--- src/rtl/if_stage.sv ---
// Instruction-fetch stage: owns the fetch PC, runs a single-outstanding
// req/gnt/rvalid imem port, and fills the IF/ID register with a one-entry skid buffer.
module if_stage #(
  parameter logic [31:0] RESET_PC  = 32'h0000_0000,
  parameter logic [31:0] NOP_INSTR = 32'h0000_0013
) (
  input  logic        clk,
  input  logic        rst_n,
  input  logic        Stall_IF,
  input  logic        Stall_ID,
  input  logic        Redirect_EX,
  input  logic [31:0] PCTarget_EX,
  output logic        imem_req,
  output logic [31:0] imem_addr,
  input  logic        imem_gnt,
  input  logic        imem_rvalid,
  input  logic [31:0] imem_rdata,
  output logic        valid_ID,
  output logic [31:0] instr_ID,
  output logic [31:0] pc_ID,
  output logic [31:0] pcplus4_ID
);

  localparam logic [2:0] IDLE = 3'd0;
  localparam logic [2:0] REQ  = 3'd1;
  localparam logic [2:0] WAIT = 3'd2;
  localparam logic [2:0] HOLD = 3'd3;
  localparam logic [2:0] KILL = 3'd4;

  logic [2:0]  state_q, state_d;
  logic [31:0] pc_f_q, pc_f_d;
  logic [31:0] buf_instr_q, buf_instr_d;
  logic        valid_id_q, valid_id_d;
  logic [31:0] instr_id_q, instr_id_d;
  logic [31:0] pc_id_q, pc_id_d;
  logic        deliver;
  logic        kill_pending;

  always_comb begin
    deliver      = !Stall_IF && !Stall_ID && !Redirect_EX;
    state_d      = state_q;
    pc_f_d       = pc_f_q;
    buf_instr_d  = buf_instr_q;
    valid_id_d   = valid_id_q;
    instr_id_d   = instr_id_q;
    pc_id_d      = pc_id_q;
    // An accepted request whose response has not yet returned must be drained.
    kill_pending = ((state_q == WAIT) && !imem_rvalid) ||
                   ((state_q == REQ)  &&  imem_gnt)    ||
                   ((state_q == KILL) && !imem_rvalid);

    if (!Stall_ID) begin
      valid_id_d = 1'b0;
      instr_id_d = NOP_INSTR;
    end

    case (state_q)
      IDLE: state_d = REQ;
      REQ: begin
        if (imem_gnt) state_d = WAIT;
      end
      WAIT: begin
        if (imem_rvalid) begin
          if (deliver) begin
            valid_id_d = 1'b1;
            instr_id_d = imem_rdata;
            pc_id_d    = pc_f_q;
            pc_f_d     = pc_f_q + 32'd4;
            state_d    = REQ;
          end else begin
            buf_instr_d = imem_rdata;
            state_d     = HOLD;
          end
        end
      end
      HOLD: begin
        if (deliver) begin
          valid_id_d = 1'b1;
          instr_id_d = buf_instr_q;
          pc_id_d    = pc_f_q;
          pc_f_d     = pc_f_q + 32'd4;
          state_d    = REQ;
        end
      end
      KILL: begin
        if (imem_rvalid) state_d = REQ;
      end
      default: state_d = IDLE;
    endcase

    if (Redirect_EX) begin
      pc_f_d     = PCTarget_EX & ~32'd3;
      valid_id_d = 1'b0;
      instr_id_d = NOP_INSTR;
      state_d    = kill_pending ? KILL : REQ;
    end
  end

  always_ff @(posedge clk) begin
    if (!rst_n) begin
      state_q     <= IDLE;
      pc_f_q      <= RESET_PC;
      buf_instr_q <= NOP_INSTR;
      valid_id_q  <= 1'b0;
      instr_id_q  <= NOP_INSTR;
      pc_id_q     <= RESET_PC;
    end else begin
      state_q     <= state_d;
      pc_f_q      <= pc_f_d;
      buf_instr_q <= buf_instr_d;
      valid_id_q  <= valid_id_d;
      instr_id_q  <= instr_id_d;
      pc_id_q     <= pc_id_d;
    end
  end

  assign imem_req   = (state_q == REQ);
  assign imem_addr  = pc_f_q;
  assign valid_ID   = valid_id_q;
  assign instr_ID   = instr_id_q;
  assign pc_ID      = pc_id_q;
  assign pcplus4_ID = pc_id_q + 32'd4;

endmodule

--- config.mk ---
export PLATFORM = ihp-sg13g2
export DESIGN_NAME = if_stage
export DESIGN_NICKNAME = d
export VERILOG_FILES = /design/src/rtl/if_stage.sv
export SDC_FILE = /design/constraint.sdc
export NUM_CORES = 1
export LEC_CHECK = 0
export ABC_AREA = 1
export BUFFER_PORTS_ARGS = -buffer_cell sg13g2_buf_4
export CORE_ASPECT_RATIO = 1.2
export CORE_MARGIN = 22
export CORE_UTILIZATION = 53
export CTS_BUF_LIST = sg13g2_buf_16
export DETAILED_ROUTE_END_ITERATION = 12
export PLACE_DENSITY = 0.79
export SLEW_MARGIN = 5
export SYNTH_ARGS = -nofsm -noshare
export SYNTH_HDL_FRONTEND = slang
export SYNTH_SLANG_ARGS = --single-unit
export TNS_END_PERCENT = 30
--- constraint.sdc ---
create_clock -name clk -period 3.9 [get_ports clk]
set_clock_uncertainty 0.15 [all_clocks]
set_input_delay 0.975 -clock clk [delete_from_list [all_inputs] [get_ports clk]]
set_output_delay 0.975 -clock clk [all_outputs]
set_load 0.03 [all_outputs]
After elaboration in Yosys (flattened, before gate mapping). Index checks and enable logic that the tools add are counted.

Output and inout port bits: 130. Bits in registers: 132. Input bits: 71.

Add/subtract/negate cells: 2. Bitwise operators: 2. Mux-type cells: 24. Reductions and logical operators: 19. Equal/unequal tests: 9.

Operators with widths (count): $mux W32 (9); $pmux W32 S2 (3); $add A32 B3 Y32 const B (2); $mux W3 (6); $pmux W3 S5 (1); $ne A3 B3 Y1 const B (3); $eq A3 B2 Y1 const B (2); $logic_and A1 B1 Y1 (5); $logic_not A1 Y1 (4); $reduce_and A2 Y1 (2); $reduce_and A4 Y1 (1); $eq A3 B1 Y1 const B (1); $eq A3 B3 Y1 const B (1); $logic_not A3 Y1 (1); $mux W1 (3); $ne A3 B2 Y1 const B (1); $reduce_and A3 Y1 (1); $reduce_bool A3 Y1 (1); $logic_or A1 B1 Y1 (2); $mux W2 (1); $ne A2 B2 Y1 const B (1); $not A1 Y1 (2); $pmux W1 S2 (1); $reduce_bool A2 Y1 (1); $reduce_or A2 Y1 (1).

Logic depth before layout (Yosys ltp). Gate-level depths: netlist (run 1).

Depth after elaboration: 7. Mapped depth: 23. Mapped depth without buffers: 23.

Least setup slack after synthesis (run 1). No wires, ideal clock.

Path type: reg-to-output. Start: reg pc_id_q[2] (netlist: pc_ID[2]). End: out pcplus4_ID[30]. Arrival: 2.607 ns. Setup slack: 0.168 ns. Stages on the path, launching flop included: 24. Path through: dfrbpq_1 -> nand2_1 -> nor2_1 -> nand2_1 -> nor2_1 -> nand2_1 -> nor2_1 -> nand2_1 -> nor2_2 -> nand2_1 -> nor2_1 -> nand2_1 -> nor2_1 -> nand2_1 -> nor2_2 -> nand4_1 -> inv_1 -> nand3_1 -> nor4_2 -> nand3_1 -> nor3_2 -> nand2_1 -> nand2_1 -> nand2_1.

Longest elaborated chain between the ends: 1.

Ends and longest elaborated chain: start: declaration (line 35) `logic [31:0] pc_id_q, pc_id_d;`; start signal: assignment (line 113) `pc_id_q <= pc_id_d;`; $add A32 B3 Y32 (line 122) `assign pcplus4_ID = pc_id_q + 32'd4;`; end: declaration (line 21) `output logic [31:0] pcplus4_ID`.

No other way between the ends.

Worst setup path after layout (run 1).
Start: reg pc_id_q[3] (netlist: pc_ID[3]). End: out pcplus4_ID[30].

The elaborated chain is that of the path after synthesis.

==> results of run 1 <==
==> per-stage QoR <==
| step | hold slack, ps | total power, mW |
|---|---|---|
| floorplan | 128 | 1.98 |
| global placement | 141 | 2.08 |
| detailed placement | 142 | 2.09 |
| CTS | 151 | 4.49 |
| global route | 165 | 4.59 |
| finish | 150 | 4.49 |
==> final timing paths <==
check | cells past startpoint | slack [ps] | end
worst max-delay path | 25 | 70 | pcplus4_ID[30]
worst min-delay path | 2 | 150 | buf_instr_q[4]
worst max register to register | 14 | 650 | imem_addr[31]
worst min register to register | 2 | 150 | buf_instr_q[4]
==> what timing repair did <==
item | 4_1_cts | 5_1_grt
hold buffers | 0 | 0
setup buffers | 9 | 10
gates resized for setup | 11 | 10
pin swaps | 7 | 12
setup endpoints to repair | 7 | 6
==> sequential cells by signal (all words and copies together), names as in the netlist <==
signal and count:
buf_instr_q 32, instr_ID 32, imem_addr 30, pc_ID 30
state_q 3, valid_ID 1
==> layout make-up <==
| class | count | share of cell area [%] |
|---|---|---|
| sequential | 128 | 34.8 |
| multi-input combinational | 474 | 25.5 |
| clock buffer | 49 | 12.3 |
| timing repair buffer | 278 | 19.0 |
| inverter | 98 | 2.97 |
| tie | 134 | 5.39 |
==> placed cells by master (no fill, tap or decap), types with 28 or more instances in the layout <==
master / netlist / routed
tiehi: 1 / 128
buf_4: 1 / 191
nand2b_1: 44 / 44
a21oi_1: 127 / 127
o21ai_1: 74 / 74
buf_1: 53 / 85
a22oi_1: 54 / 54
xnor2_1: 28 / 28
dfrbpq_1: 128 / 126
nand2_1: 47 / 38
inv_1: 98 / 97
nand3_1: 35 / 35
buf_16: 0 / 49
==> where the power goes <==
part           switching, mW  total, mW  internal (mW)
Sequential            0.0252       1.85           1.82
Clock                  0.591       2.41           1.82
Combinational          0.137      0.231         0.0944
==> cell families (layout without fill, tap and decap cells) <==
group / count (synthesis) / after routing / share of synthesized area (%)
xor gates and xnor gates: 29 / 29 / 3.58
and+or+nand+nor: 186 / 186 / 14.0
DFF: 128 / 128 / 53.4
AOI/OAI and AO/OA: 259 / 259 / 21.0
buffers and inverters: 152 / 425 / 7.93
other: 2 / 134 / 0.123
==> routing by layer <==
metal	GRT usage (%)	share of wire [%]
Metal2	26.6	52
Metal3	16.8	44
Metal4	0.329	3.7
Metal5	0	0.0034
==> synthesized netlist by cell type (2+ instances only) <==
cell type and n:
nor3_2 6, a221oi_1 3, o21ai_1 74, nor2_1 26, nand2_1 47, nand3b_1 4, buf_1 53, nor3_1 7
a22oi_1 54, xnor2_1 28, nor2_2 2, nand4_1 9, nand2b_1 44, inv_1 98, nor2b_1 2, dfrbpq_1 128
nand3_1 35, and2_1 2, a21oi_1 127
==> worst max-delay path, cell delays in order (launching register included) <==
cell and delay (ps):
dfrbpq_2 190, nand2_2 60, nor2_2 70, nand2_2 70, nor2_2 80, nand2_2 70
nor2_2 80, nand2_2 60, nor2_2 90, nand2_2 80, nor2_2 100, nand2_2 80
nor2_2 80, nand2_2 80, nor2_2 90, nand4_1 140, inv_1 60, nand3_1 120
nor4_2 160, nand3_1 110, buf_4 100, nor3_2 140, nand2_1 120, nand2_2 50
nand2_2 60, buf_8 90
==> out/metrics.cfg, run 1 <==
[die]
die_w_um=180
dieArea_um2=37300
die_height_um=207
boundaryPins=201
rows=42
start_util_pct=54.5
core_region_area_um2=21600
tap_cells=0

[finish]
fin_nets=1234
fin_cells=1161
fin_util_pct=83.7
multi_input_area_um2=4600
fin_area_um2=18000
drive_gt1_share_pct=23.3
nFillCells=816
syn2layout_area_growth_pct=53.5
n_antenna_cell=0
final-seq-area_um2=6270

[global_routing]
groute.usage.overall_pct=10.7
grt_pass1_vias=6533
grt-ovfl-total=0
grt_start_max_net_pins=17
antenna_found_initial=0
grt_pass1_wl_um=44900

[worst_setup_path]
crit_type=register to output pin
crit_path_end_kind=output pin
crit_fanout=4
crit_path_start=pc_ID[3]
r2r-start=imem_addr[4]
start_kind=register
required_ps=2770
worstPathArrival_ps=2700

[power]
ir_drop_mv=6.50
leakagePower_nw=389
pwr_density_cell_nw_per_um2=249

[placed_design]
dpl.hpwl_um=22200
gp_congestion=0.546
dp_slack_ps=-119
placed_cell_area_um2=15600
io_buffer_count=192
dp_cells=1093

[logic_synthesis]
syn_area_um2=11800
ys.flop_type=dfrbpq_1
ys_seq_area_share_pct=53.4
synth_largest_area_cell=dfrbpq_1
synth_seq_cells=128
syn_area_per_cell_um2=15.5
synthCells=756
yosysWarnings=1
synth_top_area_share_pct=53.4
ys_types=26
synthTopCellsByArea=dfrbpq_1, a21oi_1, o21ai_1, a22oi_1, inv_1

[min_path]
min_path_type=register to register
hold_start=buf_instr_q[4]

[run]
max_cap_violations=0

[timing]
max-slew-margin-rel_pct=83.2
min_period_ps=3830
max_freq_ghz=0.261
drv_fanout=1
worstMarginPinSlew_ps=422
setup_viol=0
finalHoldViolations=0
rsz0062_at_grt=true
finalCritPeriodShare_pct=98.1
tns_ps=0
fin_ws_ps=74.2
maxSlewViolCount=0

[clocking]
clkTransAtPathRegs_ps=20
clk_latency_ps=280
cts_root_buffer=buf_16
cts.htree.levels=5
cts_buffer_depth=3
clock-sinks=128
cts_tree=done
numCtsBuffers=49

[drt]
detailroute.via_count=6400
wl_metal2_um=15500
ant_nets=0
drt-total-wl_um=29800
drc_errors=0
firstDrtPassIters=5
viasPerCell=5.51
metal4WireLength_um=1100
drtIter0Drc=319
dr_wl_metal3_um=13200
wl_per_cell_um=25.6

[run_status]
status=finished, violations left
violations=max-fanout violations

(Power assumes the default switching activity.)
==> run 2, diff against run 1 <==
--- a/config.mk
+++ b/config.mk
@@ -7,12 +7,13 @@
 export LEC_CHECK = 0
 export ABC_AREA = 1
 export BUFFER_PORTS_ARGS = -buffer_cell sg13g2_buf_4
+export CAP_MARGIN = 20
 export CORE_ASPECT_RATIO = 1.2
 export CORE_MARGIN = 22
-export CORE_UTILIZATION = 53
+export CORE_UTILIZATION = 36
 export CTS_BUF_LIST = sg13g2_buf_16
 export DETAILED_ROUTE_END_ITERATION = 12
-export PLACE_DENSITY = 0.79
+export PLACE_DENSITY = 0.56
 export SLEW_MARGIN = 5
 export SYNTH_ARGS = -nofsm -noshare
 export SYNTH_HDL_FRONTEND = slang
==> run 2 against run 1 <==
Effect of this change:
- the run still ends with max-fanout violations unresolved
- combinational power about the same
- sequential share of layout area about the same
- routed wire length decreased by 2.9%
- global-route usage decreased by 3.0 points
- highest routed layer is now Metal4
- worst setup slack improved by 170 ps
- final cell count increased by 0.52%
- sequential power about the same
- non-clock buffer count increased by 6
- largest power group unchanged
- largest cell class unchanged
==> out/metrics.cfg, run 2 (synthesized netlist as in run 1, its figures left out) <==
[run_status]
status=finished, violations left
violations=max-fanout violations

[timing]
setup_viol=0
maxSlewViolCount=0
worstMarginPinSlew_ps=559
max-slew-margin-rel_pct=77.7
finalHoldViolations=0
min_period_ps=3660
rsz0062_at_grt=true
drv_fanout=1
finalCritPeriodShare_pct=93.9
max_freq_ghz=0.273

[finish]
syn2layout_area_growth_pct=53.6
fin_nets=1240
n_antenna_cell=0
drive_gt1_share_pct=22.9
layout_commonest_cell=buf_4
layout_common_cells=buf_4, tiehi, a21oi_1, dfrbpq_1, inv_1
fin_area_um2=18100
nFillCells=1798

[power]
total_power_mw=4.47
leakagePower_nw=1040
pwr_density_cell_nw_per_um2=248
ir_drop_mv=4.45

[clocking]
cts_tree=done
cts_buffer_depth=3
numCtsBuffers=49
cts_root_buffer=buf_16
clock-sinks=128
cts.htree.levels=5
clk_latency_ps=280
clkTransAtPathRegs_ps=20

[global_routing]
grt_pass1_wl_um=44100
grt_start_max_net_pins=17
grt-ovfl-total=0
grt_pass1_vias=6433
antenna_found_initial=0
groute.usage.overall_pct=7.65

[worst_setup_path]
crit_type=register to output pin
required_ps=2770
start_kind=register
crit_fanout=4
worstPathArrival_ps=2540
crit_path_end_kind=output pin

[die]
boundaryPins=201
rows=52
start_util_pct=36.3
core_region_area_um2=32400
die_height_um=242
tap_cells=0
die_w_um=209
dieArea_um2=50600

[drt]
drc_errors=0
ant_nets=0
drt-total-wl_um=28900
viasPerCell=5.15
detailroute.via_count=6009
drtIter0Drc=219
firstDrtPassIters=4
wl_per_cell_um=24.8

[min_path]
min_path_type=register to register

[placed_design]
placed_cell_area_um2=15700
dpl.hpwl_um=23300
io_buffer_count=192
gp_congestion=0.563

[run]
max_cap_violations=0

-- run 2: cell types whose count changed in the layout (fill, tap and decap cells not counted), moves of 2 or more --
cell,delta
buf_8,-2
buf_1,+6
nand2_1,+2
nand2_2,-2
-- run 2: layout make-up --
type / instances / area, um2 / share of cell area, %
Sequential cell: 128 / 6270 / 34.7
Multi-Input combinational cell: 474 / 4600 / 25.5
Timing Repair Buffer: 284 / 3460 / 19.1
Clock buffer: 49 / 2220 / 12.3
Tie cell: 134 / 973 / 5.39
Inverter: 98 / 533 / 2.95
-- run 2: per-stage QoR --
stage	hold WS [ps]	setup TNS, ps	utilization (%)	setup slack (ps)	instances
after global routing	168	-229	55.8	-90.0	1167
final	151	0	55.8	239	1167
after floorplan	128	0	-	168	888
after CTS	155	0	55.5	22.7	1158
after detailed placement	147	-66.9	48.4	-35.7	1102
after global placement	144	0	48.4	13.5	1102
-- run 2: where the power goes --
group / internal, mW / switching [mW] / total, mW
clock network: 1.82 / 0.576 / 2.39
registers: 1.82 / 0.0249 / 1.85
logic: 0.0948 / 0.133 / 0.228
-- run 2: path summary, 6_finish.rpt --
path	from	to	slack [ps]	cells past startpoint
min reg2reg	buf_instr_q[0]	buf_instr_q[0]	150	2
min	buf_instr_q[0]	buf_instr_q[0]	150	2
max reg2reg	imem_addr[3]	imem_addr[31]	790	14
max	pc_ID[2]	pcplus4_ID[30]	240	23
-- run 2: layer usage --
metal	part of all wire (%)	wire [um]	GRT usage, %	up-vias
Metal5	0	0	0	-
Metal4	0.49	143	0	0
Metal3	46	13400	12.8	33
Metal2	53	15400	18.4	2613
Metal1	-	-	-	3363
-- run 2: worst max-delay path, stage by stage, from the launching register on --
cell	delay [ps]
dfrbpq_2	180
nand2_2	60
nor2_2	70
nand2_2	60
nor2_2	90
nand2_2	70
nor2_2	70
nand2_2	70
nor2_2	80
nand2_2	70
nor2_2	80
nand2_2	70
nor2_2	80
nand2_2	70
nor2_2	80
nand4_1	140
inv_1	60
nand3_1	120
nor4_2	160
nand3_1	160
nor3_2	170
nand3_1	100
nand2_1	60
buf_4	110
-- run 2: what timing repair did --
action / 4_1_cts / 5_1_grt
setup buffers: 7 / 9
setup endpoints to repair: 8 / 6
gates resized for setup: 12 / 3
gates cloned: 0 / 0
hold buffers: 0 / 0
pin swaps: 7 / 11
==> run 3, diff against run 2 <==
--- a/config.mk
+++ b/config.mk
@@ -10,10 +10,11 @@
 export CAP_MARGIN = 20
 export CORE_ASPECT_RATIO = 1.2
 export CORE_MARGIN = 22
-export CORE_UTILIZATION = 36
+export CORE_UTILIZATION = 53
 export CTS_BUF_LIST = sg13g2_buf_16
 export DETAILED_ROUTE_END_ITERATION = 12
-export PLACE_DENSITY = 0.56
+export GPL_ROUTABILITY_DRIVEN = 0
+export PLACE_DENSITY = 0.79
 export SLEW_MARGIN = 5
 export SYNTH_ARGS = -nofsm -noshare
 export SYNTH_HDL_FRONTEND = slang
==> constraint.sdc (replaced) <==
create_clock -name clk -period 3.9 [get_ports clk]
set_clock_uncertainty 0.15 [all_clocks]
set_input_delay 0.78 -clock clk [delete_from_list [all_inputs] [get_ports clk]]
set_output_delay 0.78 -clock clk [all_outputs]
set_load 0.03 [all_outputs]
==> run 3 against run 2 <==
Effect of this change:
- the run still ends with max-fanout violations unresolved
- sequential power about the same
- sequential share of layout area is 0.12 points higher
- sequential cell count is the same
- first-iteration DRC count grew 75%
- critical path depth decreased by 3
- global-route usage increased by 3.3 points
- combinational power increased by 3%
- highest routed layer unchanged
- clock-buffer cell count stayed put
- clock power about the same
- fmax shrank 1.6%
- largest cell class unchanged
- worst setup slack got worse by 60 ps
- cell area shrank 0.34%
==> out/metrics.cfg, run 3 (synthesized netlist as in run 1, its figures left out) <==
[worst_setup_path]
crit_fanout=3
reg2reg_depth=14
crit_path_start=pc_ID[3]
required_ps=2970
critical_path.slowest_cell=nor3_1
path_cells=nand2_2 -> nor2_2 -> nand2_2 -> nor2_2 -> nand2_2 -> nor2_2 -> nand2_2 -> nor2_2 -> buf_1 -> inv_1 -> nor4_1 -> nand4_1 -> buf_2 -> nor3_1 -> nand3_1 -> nor3_1 -> and2_1 -> nand4_1 -> xnor2_1 -> buf_4
critPathBufInv=4
worstPathArrival_ps=2790
crit_path_end_kind=output pin
crit_type=register to output pin
reg2reg_slack_ps=710
reg2reg_to=imem_addr[31]
path_delay_family=simple AND/OR/NAND/NOR gates
start_kind=register
r2r-start=imem_addr[3]
critPathMaxStageDelay_ps=260

[timing]
max_freq_ghz=0.269
min_period_ps=3720
fin_ws_ps=180
rsz0062_at_grt=true
maxSlewViolCount=0
timing.hold.ws_ps=151
finalCritPeriodShare_pct=95.4
setup_viol=0
max-slew-margin-rel_pct=80.0
tns_ps=0
worstMarginPinSlew_ps=503
finalHoldViolations=0
drv_fanout=1

[drt]
dr_wl_metal3_um=13300
ant_nets=0
drtIter0Drc=383
drt-total-wl_um=30700
viasPerCell=5.52
wl_per_cell_um=26.5
firstDrtPassIters=4
metal4WireLength_um=784
drc_errors=0
detailroute.via_count=6409
wl_metal2_um=16700

[finish]
layout_commonest_cell=buf_4
multi_input_area_um2=4580
drive_gt1_share_pct=22.8
fin_nets=1234
fin_util_pct=83.4
final-seq-area_um2=6270
syn2layout_area_growth_pct=53.1
nFillCells=800
n_antenna_cell=0
fin_area_um2=18000
layout_common_cells=buf_4, tiehi, a21oi_1, dfrbpq_1, inv_1
fin_cells=1161

[run_status]
violations=max-fanout violations
status=finished, violations left

[placed_design]
dp_slack_ps=-19.6
dp_cells=1090
io_buffer_count=192
dpl.hpwl_um=22400
placed_cell_area_um2=15600

[clocking]
cts.htree.levels=5
clk_latency_ps=290
holdBufCountCts=0
clock-sinks=128
clkTransAtPathRegs_ps=20
cts_tree=done
cts_root_buffer=buf_16
numCtsBuffers=49
cts_buffer_depth=3

[min_path]
hold_start=buf_instr_q[1]
worstHoldEndpoint=buf_instr_q[1]
min_path_type=register to register
min_path_cells=2

[die]
dieArea_um2=37300
boundaryPins=201
die_height_um=207
die_w_um=180
rows=42
core_region_area_um2=21600
tap_cells=0
start_util_pct=54.5

[power]
leakagePower_nw=394
total_power_mw=4.50
ir_drop_mv=4.88
pwr_density_cell_nw_per_um2=250

[global_routing]
grt_pass1_wl_um=45600
grt_pass1_vias=6363
grt_start_max_net_pins=17
antenna_found_initial=0
groute.usage.overall_pct=10.9
grt-ovfl-total=0

[run]
max_cap_violations=0

==> run 3: cell types whose count changed in the layout (fill, tap and decap cells not counted), sizes merged <==
cell  before  now
buf      333  327
==> run 3: how the worst max path moves through the flow <==
stage / endpoint / slack [ps] / cells past startpoint
after floorplan: pcplus4_ID[30] / 360 / 23
after global placement: pcplus4_ID[30] / 90 / 23
after detailed placement: pcplus4_ID[30] / -20 / 23
after CTS: pcplus4_ID[30] / 10 / 23
after global routing: pcplus4_ID[30] / -120 / 23
final: pcplus4_ID[31] / 180 / 20
==> run 3: what timing repair did <==
item | CTS | global route
gates resized for setup | 10 | 3
setup buffers | 5 | 17
setup endpoints to repair | 6 | 7
gates cloned | 0 | 0
pin swaps | 4 | 14
==> run 3: metal layers <==
| layer | GRT usage, % | part of all wire, % | vias to the layer above |
|---|---|---|---|
| Metal5 | 0 | 0 | - |
| Metal4 | 0.0487 | 2.6 | 0 |
| Metal3 | 16.3 | 43 | 141 |
| Metal2 | 28.7 | 54 | 2911 |
| Metal1 | - | - | 3357 |
==> run 3: worst register-to-register path: cells and delay by family (launching register included) <==
family / cells / stage delay (ps)
flops: 1 / 240
simple gates: 13 / 2580
compound gates: 1 / 80
==> run 3: layout make-up <==
| class | instances | area share (%) |
|---|---|---|
| Clock buffer | 49 | 12.4 |
| Inverter | 98 | 2.96 |
| Multi-Input combinational cell | 474 | 25.5 |
| Sequential cell | 128 | 34.9 |
| Tie cell | 134 | 5.40 |
| Timing Repair Buffer | 278 | 19.0 |
==> run 3: power by group <==
part / internal (mW) / total [mW] / switching (mW)
Sequential: 1.82 / 1.85 / 0.0256
Clock: 1.82 / 2.42 / 0.602
Combinational: 0.0944 / 0.234 / 0.140
